==> src/rtl/keycode_mem_arbiter.sv <==
// -----------------------------------------------------------------------------
// keycode_mem_arbiter
//
// Shares the single data-memory write port between the CPU and the PS/2
// keycode path. Keycode strobes are buffered in a small FIFO. Each buffered
// keycode is written to the KEY_ADDR mailbox as {16'h0, seq, keycode} in any
// cycle where the CPU is not writing. If the CPU keeps the port busy for
// STARVE_LIMIT cycles, the next key write is forced and the CPU is stalled.
//
// Ports
//   clk          in   system clock, rising edge
//   reset        in   asynchronous, active-high reset
//   key_code     in   [7:0]  PS/2 scan code, valid with data_ready
//   data_ready   in   one-cycle keycode strobe
//   cpu_we       in   CPU write request
//   cpu_addr     in   [31:0] CPU write byte address
//   cpu_wd       in   [31:0] CPU write data
//   cpu_stall    out  CPU write not performed this cycle; CPU must retry
//   mem_we       out  data-memory write enable
//   mem_addr     out  [31:0] data-memory byte address
//   mem_wd       out  [31:0] data-memory write data
//   fifo_count   out  number of buffered keycodes (0..FIFO_DEPTH)
//   key_dropped  out  one-cycle pulse: a keycode was lost on a full FIFO
// -----------------------------------------------------------------------------
module keycode_mem_arbiter #(
  parameter logic [31:0] KEY_ADDR     = 32'h0000_0010,
  parameter int          FIFO_DEPTH   = 4,
  parameter int          STARVE_LIMIT = 8
) (
  input  logic                          clk,
  input  logic                          reset,
  input  logic [7:0]                    key_code,
  input  logic                          data_ready,
  input  logic                          cpu_we,
  input  logic [31:0]                   cpu_addr,
  input  logic [31:0]                   cpu_wd,
  output logic                          cpu_stall,
  output logic                          mem_we,
  output logic [31:0]                   mem_addr,
  output logic [31:0]                   mem_wd,
  output logic [$clog2(FIFO_DEPTH):0]   fifo_count,
  output logic                          key_dropped
);

  localparam int PTR_W = $clog2(FIFO_DEPTH);
  localparam int CNT_W = PTR_W + 1;

  localparam logic [CNT_W-1:0] DEPTH = CNT_W'(FIFO_DEPTH);
  localparam logic [7:0]       LIMIT = 8'(STARVE_LIMIT);

  // FSM encoding: IDLE = FIFO empty, PEND = waiting for a free port,
  // FORCE = starvation limit reached, key write takes the port.
  localparam logic [1:0] S_IDLE  = 2'd0;
  localparam logic [1:0] S_PEND  = 2'd1;
  localparam logic [1:0] S_FORCE = 2'd2;

  logic [1:0]       r_state;
  logic [7:0]       r_fifo_mem [FIFO_DEPTH];
  logic [PTR_W-1:0] r_rd_ptr;
  logic [PTR_W-1:0] r_wr_ptr;
  logic [CNT_W-1:0] r_count;
  logic [7:0]       r_seq;
  logic [7:0]       r_starve;
  logic             r_key_dropped;

  logic             w_kgnt;
  logic             w_full;
  logic             w_push;
  logic             w_pop;
  logic [7:0]       w_head;
  logic [CNT_W-1:0] w_count_nxt;
  logic [7:0]       w_starve_nxt;
  logic [1:0]       w_state_nxt;

  // ---------------------------------------------------------------------------
  // Grant and FIFO handshake
  // ---------------------------------------------------------------------------
  always_comb begin
    w_full = (r_count == DEPTH);
    w_kgnt = ((r_state == S_PEND) && !cpu_we) || (r_state == S_FORCE);
    w_pop  = w_kgnt;
    // A full FIFO still accepts a key when the head leaves on the same edge.
    w_push = data_ready && (!w_full || w_pop);
    w_head = r_fifo_mem[r_rd_ptr];
  end

  // ---------------------------------------------------------------------------
  // Next-state logic
  // ---------------------------------------------------------------------------
  // NOTE: every signal assigned in an always_comb gets a value on every path
  // (default first), otherwise synthesis infers a latch.
  always_comb begin
    w_count_nxt = r_count;
    case ({w_push, w_pop})
      2'b10:   w_count_nxt = r_count + CNT_W'(1);
      2'b01:   w_count_nxt = r_count - CNT_W'(1);
      default: w_count_nxt = r_count;
    endcase

    w_starve_nxt = r_starve;
    if (w_kgnt || (r_state == S_IDLE)) begin
      w_starve_nxt = 8'd0;
    end else if ((r_state == S_PEND) && cpu_we && (r_starve < LIMIT)) begin
      w_starve_nxt = r_starve + 8'd1;
    end

    // State follows directly from occupancy and the starvation count.
    if (w_count_nxt == '0) begin
      w_state_nxt = S_IDLE;
    end else if (w_starve_nxt == LIMIT) begin
      w_state_nxt = S_FORCE;
    end else begin
      w_state_nxt = S_PEND;
    end
  end

  // ---------------------------------------------------------------------------
  // Control registers
  // ---------------------------------------------------------------------------
  // NOTE: sequential state uses non-blocking (<=) assignments so every register
  // samples the pre-edge values, independent of statement order.
  always_ff @(posedge clk or posedge reset) begin
    if (reset) begin
      r_state       <= S_IDLE;
      r_rd_ptr      <= '0;
      r_wr_ptr      <= '0;
      r_count       <= '0;
      r_seq         <= 8'd0;
      r_starve      <= 8'd0;
      r_key_dropped <= 1'b0;
    end else begin
      r_state       <= w_state_nxt;
      r_count       <= w_count_nxt;
      r_starve      <= w_starve_nxt;
      r_key_dropped <= data_ready && !w_push;
      if (w_push) begin
        r_wr_ptr <= r_wr_ptr + PTR_W'(1);
      end
      if (w_pop) begin
        r_rd_ptr <= r_rd_ptr + PTR_W'(1);
        r_seq    <= r_seq + 8'd1;
      end
    end
  end

  // NOTE: the FIFO storage is deliberately not reset; the pointers and count
  // define which entries are valid, so clearing the array is unnecessary.
  always_ff @(posedge clk) begin
    if (w_push) begin
      r_fifo_mem[r_wr_ptr] <= key_code;
    end
  end

  // ---------------------------------------------------------------------------
  // Memory port mux
  // ---------------------------------------------------------------------------
  always_comb begin
    if (w_kgnt) begin
      mem_we   = 1'b1;
      mem_addr = KEY_ADDR;
      mem_wd   = {16'h0000, r_seq, w_head};
    end else begin
      mem_we   = cpu_we;
      mem_addr = cpu_addr;
      mem_wd   = cpu_wd;
    end
  end

  assign cpu_stall   = w_kgnt && cpu_we;
  assign fifo_count  = r_count;
  assign key_dropped = r_key_dropped;

endmodule

==> config.mk <==
export PLATFORM = asap7
export DESIGN_NAME = keycode_mem_arbiter
export DESIGN_NICKNAME = d
export VERILOG_FILES = /design/src/rtl/keycode_mem_arbiter.sv
export SDC_FILE = /design/constraint.sdc
export NUM_CORES = 1
export LEC_CHECK = 0
export ABC_AREA = 1
export BUFFER_PORTS_ARGS = -buffer_cell BUFx2_ASAP7_75t_R
export CORE_MARGIN = 1
export CORE_UTILIZATION = 35
export CORNER = BC
export CTS_CLUSTER_SIZE = 14
export DETAILED_ROUTE_END_ITERATION = 10
export RECOVER_POWER = 100
export REMOVE_ABC_BUFFERS = 1
export SKIP_CTS_REPAIR_TIMING = 1
export SYNTH_ARGS = -nofsm -noshare
export SYNTH_HDL_FRONTEND = slang
export SYNTH_SLANG_ARGS = --single-unit
==> constraint.sdc <==
# times in ps, capacitances in fF
create_clock -name clk -period 280 [get_ports clk]
set_input_delay 56 -clock clk [delete_from_list [all_inputs] [get_ports clk]]
set_output_delay 56 -clock clk [all_outputs]
set_load 0.5 [all_outputs]
==> asap7_excerpts/config.mk <==
# Some lines of asap7/config.mk
# A value set with ?= is a default, which the design's own settings replace.
export DONT_USE_CELLS          = *x1p*_ASAP7* *xp*_ASAP7*
export DONT_USE_CELLS          += SDF* ICG*
export MIN_ROUTING_LAYER       ?= M2
export MIN_CLK_ROUTING_LAYER   ?= M4
export MAX_ROUTING_LAYER       ?= M7
==> asap7_excerpts/tech.lef <==
# Some lines of asap7/lef/asap7_tech_1x_201209.lef
LAYER M1
  TYPE ROUTING ;
  DIRECTION VERTICAL ;
  PITCH 0.036 ;
  WIDTH 0.018 ;
END M1
LAYER M2
  TYPE ROUTING ;
  DIRECTION HORIZONTAL ;
  WIDTH 0.018 ;
  PITCH 0.045 0.036 ;
END M2
LAYER M3
  TYPE ROUTING ;
  DIRECTION VERTICAL ;
  PITCH 0.036 ;
  WIDTH 0.018 ;
END M3
LAYER M4
  TYPE ROUTING ;
  DIRECTION HORIZONTAL ;
  PITCH 0.048 ;
  WIDTH 0.024 ;
END M4
LAYER M5
  TYPE ROUTING ;
  DIRECTION VERTICAL ;
  PITCH 0.048 ;
  WIDTH 0.024 ;
END M5
LAYER M6
  TYPE ROUTING ;
  DIRECTION HORIZONTAL ;
  PITCH 0.064 ;
  WIDTH 0.032 ;
END M6
LAYER M7
  TYPE ROUTING ;
  DIRECTION VERTICAL ;
  PITCH 0.064 ;
  WIDTH 0.032 ;
  TYPE ROUTING ;
  DIRECTION VERTICAL ;
END M7
# Some lines of asap7/lef/asap7sc7p5t_28_R_1x_220121a.lef
SITE asap7sc7p5t
  CLASS CORE ;
  SIZE 0.054 BY 0.270 ;
END asap7sc7p5t
==> asap7_excerpts/setRC.tcl <==
# Some lines of asap7/setRC.tcl
# kohm/um and fF/um, for estimates until the routed wires are extracted.
set_layer_rc -layer M2 -resistance 4.62311E-02 -capacitance 1.84542E-01
set_layer_rc -layer M3 -resistance 3.63251E-02 -capacitance 1.53955E-01
set_layer_rc -layer M4 -resistance 2.03083E-02 -capacitance 1.89434E-01
set_layer_rc -layer M5 -resistance 1.93005E-02 -capacitance 1.71593E-01
set_layer_rc -layer M6 -resistance 1.18619E-02 -capacitance 1.76146E-01
set_layer_rc -layer M7 -resistance 1.25311E-02 -capacitance 1.47030E-01
set_wire_rc -signal -resistance 3.23151E-02 -capacitance 1.73323E-01
set_wire_rc -clock -resistance 5.13971E-02 -capacitance 1.44549E-01
==> asap7_excerpts/cells.lib <==
/* Excerpt of the cell library that the flow read, with its values unchanged. Cells: for some kinds
   of gate, the type with the most total area after synthesis of run 1. Some cells of the worst
   setup path after synthesis of run 1 are included. Some of that path's arcs have their delay
   table, with only the index points near the path's slews and loads. Of an arc's conditions, only
   those that set its delay on the path are kept. All files have the units and conditions of the
   first. Other cells, attributes and tables are omitted. */
/* asap7/lib/NLDM/asap7sc7p5t_AO_RVT_FF_nldm_211120.lib.gz */
library (asap7sc7p5t_AO_RVT_FF_nldm_211120) {
  delay_model : table_lookup;
  capacitive_load_unit (1,ff);
  leakage_power_unit : "1pW";
  time_unit : "1ps";
  voltage_unit : "1V";
  nom_temperature : 0;
  nom_voltage : 0.77;
  operating_conditions (PVT_0P77V_0C) {
    process : 1;
    temperature : 0;
    voltage : 0.77;
  }
  lu_table_template (delay_template_7x7_x1) {
    variable_1 : input_net_transition;
    variable_2 : total_output_net_capacitance;
  }
  cell (AO21x1_ASAP7_75t_R) {
    area : 0.08748;
    leakage_power () {
      value : 82.0151;
    }
    pin (Y) {
      direction : output;
      function : "(A1 * A2) + (B)";
      timing () {
        related_pin : "B";
        timing_sense : positive_unate;
        timing_type : combinational;
        when : "(!A1 * A2)";
        cell_fall (delay_template_7x7_x1) {
          index_1 ("5, 10, 20, 40");
          index_2 ("0.72, 1.44, 2.88");
          values ( \
            "14.9859, 17.1689, 20.9613", \
            "16.1007, 18.2854, 22.0666", \
            "18.1893, 20.3957, 24.1997", \
            "21.4145, 23.7052, 27.5874" \
          );
        }
      }
    }
    pin (A1) {
      direction : input;
      capacitance : 0.620008;
    }
    pin (A2) {
      direction : input;
      capacitance : 0.634173;
    }
    pin (B) {
      direction : input;
      capacitance : 0.634463;
    }
  }
}
/* asap7/lib/NLDM/asap7sc7p5t_INVBUF_RVT_FF_nldm_220122.lib.gz */
library (asap7sc7p5t_INVBUF_RVT_FF_nldm_211120) {
  lu_table_template (delay_template_7x7_x1) {
    variable_1 : input_net_transition;
    variable_2 : total_output_net_capacitance;
  }
  cell (BUFx2_ASAP7_75t_R) {
    area : 0.0729;
    pin (Y) {
      direction : output;
      function : "A";
      timing () {
        related_pin : "A";
        timing_sense : positive_unate;
        timing_type : combinational;
        cell_rise (delay_template_7x7_x1) {
          index_1 ("20, 40");
          index_2 ("5.76, 11.52");
          values ( \
            "23.4934, 31.2509", \
            "27.2907, 35.1222" \
          );
        }
      }
    }
    pin (A) {
      direction : input;
      capacitance : 0.577042;
    }
  }
}
/* asap7/lib/NLDM/asap7sc7p5t_SIMPLE_RVT_FF_nldm_211120.lib.gz */
library (asap7sc7p5t_SIMPLE_RVT_FF_nldm_250407) {
  lu_table_template (delay_template_7x7) {
    variable_1 : input_net_transition;
    variable_2 : total_output_net_capacitance;
  }
  cell (AND2x2_ASAP7_75t_R) {
    area : 0.08748;
    cell_leakage_power : 91.3895;
    leakage_power () {
      value : 91.3895;
    }
    pin (Y) {
      direction : output;
      function : "(A * B)";
    }
    pin (A) {
      direction : input;
      capacitance : 0.565527;
    }
    pin (B) {
      direction : input;
      capacitance : 0.577011;
    }
  }
  cell (NAND2x2_ASAP7_75t_R) {
    area : 0.1458;
    pin (Y) {
      direction : output;
      function : "(!A) + (!B)";
      timing () {
        related_pin : "B";
        timing_sense : negative_unate;
        timing_type : combinational;
        cell_rise (delay_template_7x7) {
          index_1 ("20, 40");
          index_2 ("2.88, 5.76");
          values ( \
            "12.9648, 17.418", \
            "17.103, 22.9483" \
          );
        }
      }
    }
    pin (A) {
      direction : input;
      capacitance : 2.09909;
    }
    pin (B) {
      direction : input;
      capacitance : 2.22176;
    }
  }
  cell (NOR2x1_ASAP7_75t_R) {
    area : 0.08748;
    cell_leakage_power : 45.8729;
    leakage_power () {
      value : 45.8729;
    }
    pin (Y) {
      direction : output;
      function : "(!A * !B)";
    }
    pin (A) {
      direction : input;
      capacitance : 1.08944;
    }
    pin (B) {
      direction : input;
      capacitance : 1.10419;
    }
  }
}
/* asap7/lib/NLDM/asap7sc7p5t_SEQ_RVT_FF_nldm_220123.lib */
library (asap7sc7p5t_SEQ_RVT_FF_nldm_220123) {
  lu_table_template (delay_template_7x7) {
    variable_1 : input_net_transition;
    variable_2 : total_output_net_capacitance;
  }
  cell (DFFASRHQNx1_ASAP7_75t_R) {
    area : 0.37908;
    leakage_power () {
      value : 190.671;
    }
    pin (QN) {
      direction : output;
      function : "IQN";
      timing () {
        related_pin : "CLK";
        timing_sense : non_unate;
        timing_type : rising_edge;
        cell_fall (delay_template_7x7) {
          index_1 ("5, 10");
          index_2 ("2.88, 5.76, 11.52");
          values ( \
            "46.7566, 56.3899, 71.9257", \
            "48.2945, 57.9249, 73.4601" \
          );
        }
      }
    }
    pin (CLK) {
      direction : input;
      capacitance : 0.503152;
    }
    pin (D) {
      direction : input;
      capacitance : 0.623429;
    }
    pin (RESETN) {
      direction : input;
      capacitance : 0.802909;
    }
    pin (SETN) {
      direction : input;
      capacitance : 1.16446;
    }
    ff (IQN,IQNN) {
      clear : "!SETN";
      clocked_on : "CLK";
      next_state : "!D";
      preset : "!RESETN";
    }
  }
}
==> Word level (Yosys, flattened, before mapping) <==
Memories as Yosys holds them, arrays and structs flattened.
Cells that the tools add are included.
W data, S select, Z words.
{ "word_totals": {"reg_bits": 26, "ram_bits": 32, "in_bits": 76, "memories": 1} }
{ "classes": {"n_reduce_logical": 14, "n_mux": 10, "n_addsub": 6, "order_cmp": 1, "n_eq_ne": 6} }
{ "memory_table": {"columns": ["name", "words", "width", "read_ports", "rd_clocked_by_memory_dff", "write_ports", "line_no", "source"], "rows": [
  ["r_fifo_mem", 4, 8, 1, 0, 1, "58", "logic [7:0] r_fifo_mem [FIFO_DEPTH];"]
]} }
{ "op_table": {"columns": ["operator", "n"], "rows": [
  ["$mux W32", 2],
  ["$add A8 B1 Y8 const B", 2],
  ["$mux W8", 2],
  ["$eq A8 B4 Y1 const B", 1],
  ["$lt A8 B4 Y1 const B", 1],
  ["$logic_and A1 B1 Y1", 6],
  ["$pmux W3 S2", 1],
  ["$add A2 B1 Y2 const B", 2],
  ["$eq A2 B1 Y1 const B", 2],
  ["$eq A2 B2 Y1 const B", 2],
  ["$mux W2", 2],
  ["$add A3 B1 Y3 const B", 1],
  ["$eq A3 B3 Y1 const B", 1],
  ["$logic_not A1 Y1", 3],
  ["$logic_not A3 Y1", 1],
  ["$logic_or A1 B1 Y1", 3],
  ["$mux W1", 3],
  ["$sub A3 B1 Y3 const B", 1],
  ["$logic_not A2 Y1", 1]
]} }

==> Depth between registers and ports, before layout <==
Gate-level depths: netlist of run 1.
{ "depth": {"ltp_word": 9, "mapped_depth": 11, "ltp_nobuf": 11} }

==> Worst setup path after synthesis of run 1 <==
No wires, ideal clock.
{ "synth_path": {"kind": "reg2out", "start": "register r_state[0]", "end": "output mem_wd[0]", "path_buffers": 2, "setup_slack_ps": 48.0, "t_required_ps": 224.0, "stages_incl_launch_ff": 8, "arrival_ps": 176.0, "path_cell_list": "DFFASRHQNx1 INVx2 OAI21x1 NAND2x2 BUFx2 BUFx2 NOR2x1 AO21x1"} }
{ "synth_between": {"elab_chain_len": 4} }
{ "synth_lines": {"columns": ["item", "line_no", "source"], "rows": [
  ["start, declared", "57", "logic [1:0] r_state;"],
  ["start signal, assigned", "132", "r_state <= w_state_nxt;"],
  ["$eq A2 B1 Y1", "80", "w_kgnt = ((r_state == S_PEND) && !cpu_we) || (r_state == S_FORCE);"],
  ["$logic_and A1 B1 Y1", "80", null],
  ["$logic_or A1 B1 Y1 (*)", "80", null],
  ["$mux W32 (*)", "158", "if (w_kgnt) begin"],
  ["end, declared", "40", "output logic [31:0] mem_wd,"]
]} }
Every way passes the cells marked *; elsewhere a longest branch is shown, timed or not.

==> Worst setup path in the final report of run 1 <==
{ "layout_path": {"start": "register r_state[0]", "end": "output mem_wd[7]"} }
Same word-level chain as after synthesis.

==> Use of the excerpt's cells after synthesis of run 1 <==
{ "synth_cell_usage": {"columns": ["cell", "n", "area_um2"], "rows": [
  ["DFFASRHQNx1", 26, 9.856],
  ["AO21x1", 62, 5.424],
  ["AND2x2", 58, 5.074],
  ["NOR2x1", 52, 4.549],
  ["BUFx2", 15, 1.094],
  ["NAND2x2", 4, 0.583],
  ["other types (17)", 158, 21.870],
  ["total", 375, 48.449]
]} }

==> Worst setup path after synthesis of run 1, arc by arc <==
No wires, ideal clock.
{ "synth_path_start": {"kind": "reg2out", "launch_clk_at_ps": 0.0} }
{ "synth_path_arcs": {"columns": ["cell", "arc", "edges", "in_slew_ps", "load_cap_fF", "arc_delay_ps", "t_out_ps"], "rows": [
  ["DFFASRHQNx1", "CLK to QN", "rise to fall", 0.0, 3.03, 45.7, 45.7],
  ["INVx2", "A to Y", "fall to rise", 27.6, 2.46, 11.7, 57.4],
  ["OAI21x1", "B to Y", "rise to fall", 14.0, 4.22, 16.2, 73.6],
  ["NAND2x2", "B to Y", "fall to rise", 24.0, 5.32, 17.8, 91.4],
  ["BUFx2", "A to Y", "rise to rise", 24.8, 6.40, 25.3, 116.7],
  ["BUFx2", "A to Y", "rise to rise", 22.2, 10.63, 30.5, 147.1],
  ["NOR2x1", "A to Y", "rise to fall", 34.4, 0.63, 12.7, 159.8],
  ["AO21x1", "B to Y", "fall to fall", 13.4, 0.50, 16.1, 176.0]
]} }
{ "synth_capture": {"arrival_ps": 176.0, "t_required_ps": 224.0, "setup_slack_ps": 48.0} }

==> results of run 1 <==
state kept, by name (all words and copies together) (netlist names):
name	flops
fifo_count	3
r_state	2
r_starve	8
r_wr_ptr	2
r_rd_ptr	2
r_seq	8
r_fifo_mem	32
key_dropped	1
metal layers:
layer / track usage [%] / vias to the layer above / part of all wire (%)
M2: 16.36 / 1832 / 44
M5: 2.594 / 2 / 4.2
M7: 0 / - / 0
M4: 2.693 / 50 / 10
M1: - / 1501 / -
M6: 0 / 0 / 0
M3: 11.54 / 209 / 41
how the worst min path moves through the flow:
stage	from	end
after floorplan	r_starve[4]	r_starve[4]
after global placement	r_starve[6]	r_starve[6]
after detailed placement	r_starve[4]	r_starve[4]
after CTS	key_code[3]	r_fifo_mem[2][3]
after global routing	key_code[3]	r_fifo_mem[2][3]
final	key_code[3]	r_fifo_mem[2][3]
cells by family after synthesis:
logic type / after synthesis / synth area share, %
compound gates: 93 / 17.91
flops: 58 / 39.60
buf+inv: 45 / 6.320
simple gates: 161 / 30.45
xor+xnor: 17 / 5.627
other cells: 1 / 0.09028
through the flow:
stage               setup slack, ps  hold WS [ps]  area (um2)
floorplan                    -45.78         39.45       47.57
global placement              44.74         40.79       61.50
detailed placement            42.33         40.46       61.50
CTS                           2.606         24.90       64.01
global route                 -2.592         24.03       64.30
finish                        4.959         25.69       64.30
placed cells by master (no fill, tap or decap), drive strengths merged, types with 25 or more instances in the layout:
master	n
AND2	59
AO21	62
BUF	168
DFFASRHQN	26
DFFHQN	32
INV	27
NAND2	39
NOR2	53
OA21	25
TIEHI	26
where the power goes:
part | switching [W] | internal, W
registers | 0.000114 | 0.000518
logic | 0.000391 | 0.000544
clock network | 0.000128 | 0.000225
cell type report:
class | count | area [um2] | share of cell area, %
Multi-Input combinational cell | 271 | 26.21 | 40.77
Tie cell | 26 | 1.137 | 1.769
Clock buffer | 13 | 2.260 | 3.515
Sequential cell | 58 | 19.19 | 29.84
Inverter | 24 | 1.094 | 1.701
Clock inverter | 3 | 0.2479 | 0.3855
Timing Repair Buffer | 155 | 11.65 | 18.12
Tap cell | 86 | 2.508 | 3.900
==> results.py, run 1 <==
metrics = {
    "placed_design": {
        "dpl.hpwl_um": 793.4,
        "dp_cells": 619,
        "gp_congestion": 0.5848,
        "numPortBuffers": 145,
    },
    "critical_path": {
        "cp_max_fo": 41,
        "endpoint": "mem_wd[7]",
        "critPathTopFamily": "flip-flops",
        "cp-end-kind": "output port",
        "slowest_delay_ps": 52,
        "cp-startpoint": "r_state[0]",
        "crit_chain": "INVx2 -> OAI21x1 -> NAND2x2 -> BUFx12f -> NOR2x1 -> AO21x1 -> BUFx2",
        "worstPathRequired_ps": 224,
        "crit-reg2reg-launch": "r_state[1]",
        "r2r_cells": 10,
        "r2r-end": "r_fifo_mem[1][6]",
        "crit_path_top_delay_cell": "DFFASRHQNx1",
        "path_buf_inv": 3,
        "critical_path_depth": 7,
        "path_class": "register to output port",
        "r2r_slack_ps": 45,
        "start_kind": "register",
        "crit_arrival_ps": 219,
    },
    "cells_and_area": {
        "antenna_cells": 0,
        "utilization_pct": 47.26,
        "fill_cells": 673,
        "final_cells": 636,
        "drive_above_1_share_pct": 51.09,
        "syn_to_final_growth_pct": 32.71,
        "final_nets": 621,
    },
    "logic_synthesis": {
        "ys_seq_elements": 58,
        "synth_top_area_cell": "DFFASRHQNx1",
        "yosysTopAreaCellShare_pct": 20.34,
        "synthTopCellsByArea": "DFFASRHQNx1 20%, DFFHQNx1 19%, AO21x1 11%",
        "ys_seq_area_share_pct": 39.60,
        "synth_area_per_cell_um2": 0.1292,
        "synth_ff_type": "DFFHQNx1",
        "syn_inst": 375,
        "synth_warnings": 1,
        "async_flop_share_pct": 44.83,
        "synth_most_common_cell": "AO21x1",
        "synth_area_um2": 48.45,
        "synthDistinctLibCells": 23,
        "synthTopCellsByCount": "62 x AO21x1, 58 x AND2x2, 52 x NOR2x1",
    },
    "timing": {
        "fin_crit_ps": 275.0,
        "period_share_pct": 98.23,
        "setup_viol": 0,
        "setup_tns_ps": 0,
        "slew_headroom_pct": 48.55,
        "rsz0062_at_grt": "yes",
        "worst_pin_slew_ps": 164.6,
        "fin_skew_ps": 2.412,
        "clock.fmax_ghz": 3.636,
        "hold_violations": 0,
        "maxSlewViolCount": 0,
    },
    "detailed_routing": {
        "wl_per_cell_um": 1.615,
        "first_pass_iters": 3,
        "m4_wirelength_um": 106,
        "vias": 3594,
        "wl_m3_um": 420,
        "totalWireLength_um": 1027,
        "viasPerCell": 5.651,
        "drcViolationCount": 0,
        "dr.first_iter.drc_count": 90,
        "wl_m2_um": 456,
        "ant_nets": 0,
    },
    "grt": {
        "grt-ovfl-total": 0,
        "grt_pass1_vias": 3370,
        "gr-usage-all-layers_pct": 6.699,
        "grt_start_max_net_pins": 42,
        "grt_pass1_wl_um": 1659,
    },
    "power": {
        "leakagePower_nw": 37.47,
        "power_w": 0.001920,
        "peakVddDrop_uv": 8407,
        "power_density_nw_per_um2": 29860,
    },
    "clock_tree": {
        "cts_buffers": 9,
        "path_clk_slew_ps": 17,
        "clock-sinks": 58,
        "cts_tree": "done",
        "h-tree-depth": 3,
        "clk_path_buf_depth": 2,
        "root_buffer": "BUFx4",
        "clk_latency_ps": 46,
    },
    "min_path": {
        "min_path_type": "input pin to register",
        "min_path_cells": 2,
    },
    "floorplanning": {
        "die_w_um": 13.77,
        "dieArea_um2": 189.5,
        "die_h_um": 13.77,
        "start_util_pct": 35.61,
        "rows": 43,
        "io_pins": 146,
        "coreArea_um2": 136.0,
    },
    "flow_run": {
        "maxCapViolations": 0,
    },
    "run_status": {
        "status": "finished, final reports clean",
    },
}
(Power assumes the default switching activity.)
==> run 2, diff against run 1 <==
--- a/config.mk
+++ b/config.mk
@@ -12,6 +12,7 @@
 export CORNER = BC
 export CTS_CLUSTER_SIZE = 14
 export DETAILED_ROUTE_END_ITERATION = 10
+export GPL_TIMING_DRIVEN = 0
 export RECOVER_POWER = 100
 export REMOVE_ABC_BUFFERS = 1
 export SKIP_CTS_REPAIR_TIMING = 1
==> constraint.sdc (replaced) <==
# times in ps, capacitances in fF
create_clock -name clk -period 310 [get_ports clk]
set_input_delay 62 -clock clk [delete_from_list [all_inputs] [get_ports clk]]
set_output_delay 62 -clock clk [all_outputs]
set_load 0.5 [all_outputs]
==> run 2 against run 1 <==
  * Global-route usage fell by 0.15 points
  * Critical endpoint is now mem_wd[10]
  * Clock power down 40%
  * Combinational power shrank 11%
  * Largest cell class unchanged
==> results.py, run 2 (synthesized netlist as in run 1, its figures left out) <==
metrics = {
    "clock_tree": {
        "cts_tree": "done",
        "cts_buffers": 9,
        "clock-sinks": 58,
        "h-tree-depth": 3,
        "clk_path_buf_depth": 2,
        "path_clk_slew_ps": 15,
        "clk_latency_ps": 45,
        "root_buffer": "BUFx4",
    },
    "timing": {
        "clock.fmax_ghz": 3.377,
        "worst_pin_slew_ps": 159.8,
        "fin_crit_ps": 296.1,
        "slew_headroom_pct": 50.06,
        "period_share_pct": 95.52,
        "setup_tns_ps": 0,
        "rsz0062_at_grt": "no",
        "hold_violations": 0,
        "maxSlewViolCount": 0,
        "setup_viol": 0,
        "fin_skew_ps": 2.541,
    },
    "floorplanning": {
        "io_pins": 146,
        "start_util_pct": 35.61,
        "dieArea_um2": 189.5,
        "die_w_um": 13.77,
        "coreArea_um2": 136.0,
        "rows": 43,
        "die_h_um": 13.77,
    },
    "placed_design": {
        "dpl.hpwl_um": 742.8,
        "gp_congestion": 0.5800,
        "numPortBuffers": 145,
        "placed_cell_area_um2": 60.65,
    },
    "detailed_routing": {
        "vias": 3643,
        "wl_per_cell_um": 1.699,
        "viasPerCell": 5.683,
        "ant_nets": 0,
        "totalWireLength_um": 1089,
        "dr.first_iter.drc_count": 80,
        "drcViolationCount": 0,
        "first_pass_iters": 4,
    },
    "power": {
        "peakVddDrop_uv": 6795,
        "leakagePower_nw": 36.65,
        "power_density_nw_per_um2": 25490,
    },
    "critical_path": {
        "path_buf_inv": 4,
        "critPathTopFamily": "buffers and inverters",
        "crit_chain": "INVx2 -> OAI21x1 -> BUFx6f -> BUFx6f -> NAND2x2 -> AO21x1 -> BUFx2",
        "crit_arrival_ps": 234,
        "cp_max_fo": 21,
        "start_kind": "register",
        "slowest_delay_ps": 54,
        "cp_common_cell": "BUFx6f",
        "crit_path_top_delay_cell": "DFFASRHQNx1",
        "path_class": "register to output port",
        "cp-end-kind": "output port",
        "worstPathRequired_ps": 248,
    },
    "grt": {
        "grt-ovfl-total": 0,
        "grt_pass1_vias": 3442,
        "gr-usage-all-layers_pct": 6.546,
        "grt_pass1_wl_um": 1618,
        "grt_start_max_net_pins": 86,
    },
    "cells_and_area": {
        "regMostFlops": "r_fifo_mem",
        "reg_top3": "r_fifo_mem x32, r_seq x8, r_starve x8",
        "drive_above_1_share_pct": 51.17,
        "final_common_cell": "BUFx2",
        "final_nets": 627,
        "syn_to_final_growth_pct": 31.60,
        "fin_area_um2": 63.76,
        "antenna_cells": 0,
        "layout_common_cells": "150 x BUFx2, 62 x AO21x1, 59 x AND2x2",
        "largest_reg_flops": 32,
    },
    "run_status": {
        "status": "finished, final reports clean",
    },
    "flow_run": {
        "maxCapViolations": 0,
    },
    "min_path": {
        "min_path_type": "input pin to register",
    },
}
## run 2: final cells by class
type | instances | area [um2]
tie cells | 26 | 1.137
fillers | 755 | 72.29
flip-flops and latches | 58 | 19.19
repair buffers | 156 | 11.59
multi-input cells | 276 | 26.65
clock inverters | 3 | 0.2187
inverters | 24 | 1.123
clock buffers | 12 | 1.341
well taps | 86 | 2.508
## run 2: per-layer routing
layer | GRT usage (%) | wire (um)
M2 | 15.46 | 479
M3 | 11.38 | 462
M4 | 2.444 | 99
M5 | 3.178 | 47
M6 | 0 | 0
M7 | 0 | 0
## run 2: stage by stage
step	hold slack, ps	utilization (%)	total power [W]	instances	setup WS [ps]
floorplan	39.45	-	0.001242	379	-19.38
global placement	40.86	44.58	0.001409	610	-71.43
detailed placement	41.57	44.58	0.001414	610	-77.56
CTS	32.26	45.73	0.001625	625	-98.06
global route	30.34	46.87	0.001692	641	4.219
finish	33.46	46.87	0.001625	641	13.88
## run 2: report_power, final
part           total [W]  internal (W)  switching [W]
Clock           0.000212      0.000107       0.000104
Combinational   0.000836      0.000489       0.000347
Sequential      0.000578      0.000468       0.000110
Total            0.00163       0.00106       0.000561
## run 2: worst paths after layout
path | startpoint | end | slack (ps) | cells after the start
setup / recovery | r_state[0] | mem_wd[10] | 14 | 7
max in group asynchronous | reset | r_seq[7] | 229 | 2
setup reg to reg | r_state[0] | r_fifo_mem[3][4] | 15 | 10
hold / removal | key_code[4] | r_fifo_mem[2][4] | 33 | 2
hold reg to reg | r_starve[6] | r_starve[6] | 41 | 1
min in group asynchronous | reset | r_wr_ptr[1] | 55 | 2
==> run 3, diff against run 2 <==
--- a/config.mk
+++ b/config.mk
@@ -8,7 +8,7 @@
 export ABC_AREA = 1
 export BUFFER_PORTS_ARGS = -buffer_cell BUFx2_ASAP7_75t_R
 export CORE_MARGIN = 1
-export CORE_UTILIZATION = 35
+export CORE_UTILIZATION = 34
 export CORNER = BC
 export CTS_CLUSTER_SIZE = 14
 export DETAILED_ROUTE_END_ITERATION = 10
==> run 3 against run 2 <==
  * Setup slack better by 3.5 ps
  * Die area up 2.5%
  * Utilization down 0.44 points
  * Total power up 1.9%
  * Non-clock buffer count up 1
  * Clock skew up 0.45 ps
  * Count of clock-buffer cells in the layout up 3
  * Cell count up 0.16%
  * Clock power up 14%
  * Highest routed layer unchanged
==> results.py, run 3 (synthesized netlist as in run 1, its figures left out) <==
metrics = {
    "timing": {
        "fin_skew_ps": 2.989,
        "slew_headroom_pct": 49.97,
        "hold_violations": 0,
        "clock.fmax_ghz": 3.417,
        "worst_pin_slew_ps": 160.1,
        "rsz0062_at_grt": "no",
        "fin_crit_ps": 292.7,
        "maxSlewViolCount": 0,
        "setup_viol": 0,
        "period_share_pct": 94.41,
    },
    "clock_tree": {
        "h-tree-depth": 3,
        "clock-sinks": 58,
        "path_clk_slew_ps": 15,
        "cts_buffers": 9,
        "root_buffer": "BUFx4",
        "cts_tree": "done",
        "clk_path_buf_depth": 2,
        "clk_latency_ps": 45,
    },
    "floorplanning": {
        "die_h_um": 13.94,
        "die_w_um": 13.94,
        "dieArea_um2": 194.2,
        "rows": 43,
        "io_pins": 146,
        "coreArea_um2": 137.9,
        "start_util_pct": 35.13,
    },
    "grt": {
        "grt_pass1_vias": 3439,
        "gr-usage-all-layers_pct": 6.466,
        "grt-ovfl-total": 0,
        "grt_pass1_wl_um": 1626,
        "grt_start_max_net_pins": 86,
    },
    "critical_path": {
        "cp_max_fo": 14,
        "cp-startpoint": "r_state[0]",
        "worstPathRequired_ps": 248,
        "crit_arrival_ps": 231,
        "cp-end-kind": "output port",
        "path_class": "register to output port",
        "r2r_slack_ps": 26,
        "start_kind": "register",
        "crit-reg2reg-launch": "r_state[0]",
    },
    "detailed_routing": {
        "first_pass_iters": 4,
        "wl_per_cell_um": 1.692,
        "ant_nets": 0,
        "drcViolationCount": 0,
        "vias": 3646,
        "viasPerCell": 5.679,
        "dr.first_iter.drc_count": 115,
        "totalWireLength_um": 1086,
    },
    "cells_and_area": {
        "largest_reg_flops": 32,
        "reg_top3": "r_fifo_mem x32, r_seq x8, r_starve x8",
        "layout_common_cells": "151 x BUFx2, 62 x AO21x1, 59 x AND2x2",
        "antenna_cells": 0,
        "regMostFlops": "r_fifo_mem",
        "drive_above_1_share_pct": 51.44,
        "syn_to_final_growth_pct": 32.17,
        "utilization_pct": 46.43,
        "final_nets": 627,
        "final_common_cell": "BUFx2",
    },
    "power": {
        "power_w": 0.001656,
        "internal_power_w": 0.001096,
        "leakagePower_nw": 36.95,
        "pwr-share-seq_pct": 35.1,
        "p_comb_share_pct": 50.3,
        "p_clk_share_pct": 14.6,
        "power_density_nw_per_um2": 25860,
        "switchingPower_w": 0.0005594,
        "switching_share_pct": 33.78,
        "peakVddDrop_uv": 7281,
    },
    "placed_design": {
        "numPortBuffers": 145,
        "gp_congestion": 0.6215,
        "dpl.hpwl_um": 758,
    },
    "min_path": {
        "min-delay-start": "key_code[1]",
        "min_path_type": "input pin to register",
    },
    "run_status": {
        "status": "finished, final reports clean",
    },
    "flow_run": {
        "maxCapViolations": 0,
    },
}
## run 3: cell count changes in the layout (fill, tap and decap cells not counted), sizes merged
cell / delta
BUF: +4
NAND2: -1
INV: -2
## run 3: through the flow
step,setup WS (ps),hold WS [ps],area [um2],TNS (ps),std cells
2_1_floorplan,-19.38,39.45,47.57,-515.2,379
3_3_place_gp,-75.66,40.89,60.65,-5414,610
3_5_place_dp,-76.75,40.76,60.65,-5799,610
4_1_cts,-101.6,32.12,62.52,-6930,626
5_1_grt,5.093,30.64,64.04,0,642
6_report,17.34,33.17,64.04,0,642
## run 3: layer usage
metal	vias up	wire, um	track usage (%)
M1	1517	-	-
M2	1878	443	14.79
M3	204	461	11.42
M4	47	132	2.647
M5	0	49	3.125
M6	0	0	0
M7	-	0	0
## run 3: area by class of cell
class                      count  area (um2)
timing repair buffer         157       11.61
clock buffer                  15       1.793
tap                           86       2.508
inverter                      24       1.108
multi-input combinational    275       26.62
clock inverter                 1     0.07290
sequential                    58       19.19
fill                         730       73.89
tie                           26       1.137
## run 3: final timing paths
check	end	depth (start not counted)
worst max register to register	r_fifo_mem[3][1]	10
worst min-delay path	r_fifo_mem[0][1]	2
min in group asynchronous	r_seq[5]	2
worst min register to register	r_starve[4]	1
worst max-delay path	mem_wd[10]	7
max in group asynchronous	fifo_count[0]	2
## run 3: power by group through the flow
stage	Clock (W)	Combinational [W]	Sequential, W
2_1_floorplan	0	0.000656	0.000585
3_3_place_gp	0	0.000809	0.000601
3_5_place_dp	0	0.000815	0.000603
4_1_cts	0.000246	0.000818	0.000595
5_1_grt	0.000254	0.000878	0.000592
6_report	0.000242	0.000833	0.000581
## run 3: critical path, stage by stage, from the launching register on
cell and delay [ps]:
DFFASRHQNx1 55, INVx2 13, OAI21x1 11, BUFx6f 19, NAND2x2 29, NOR2x1 19, AO21x1 18, BUFx2 13
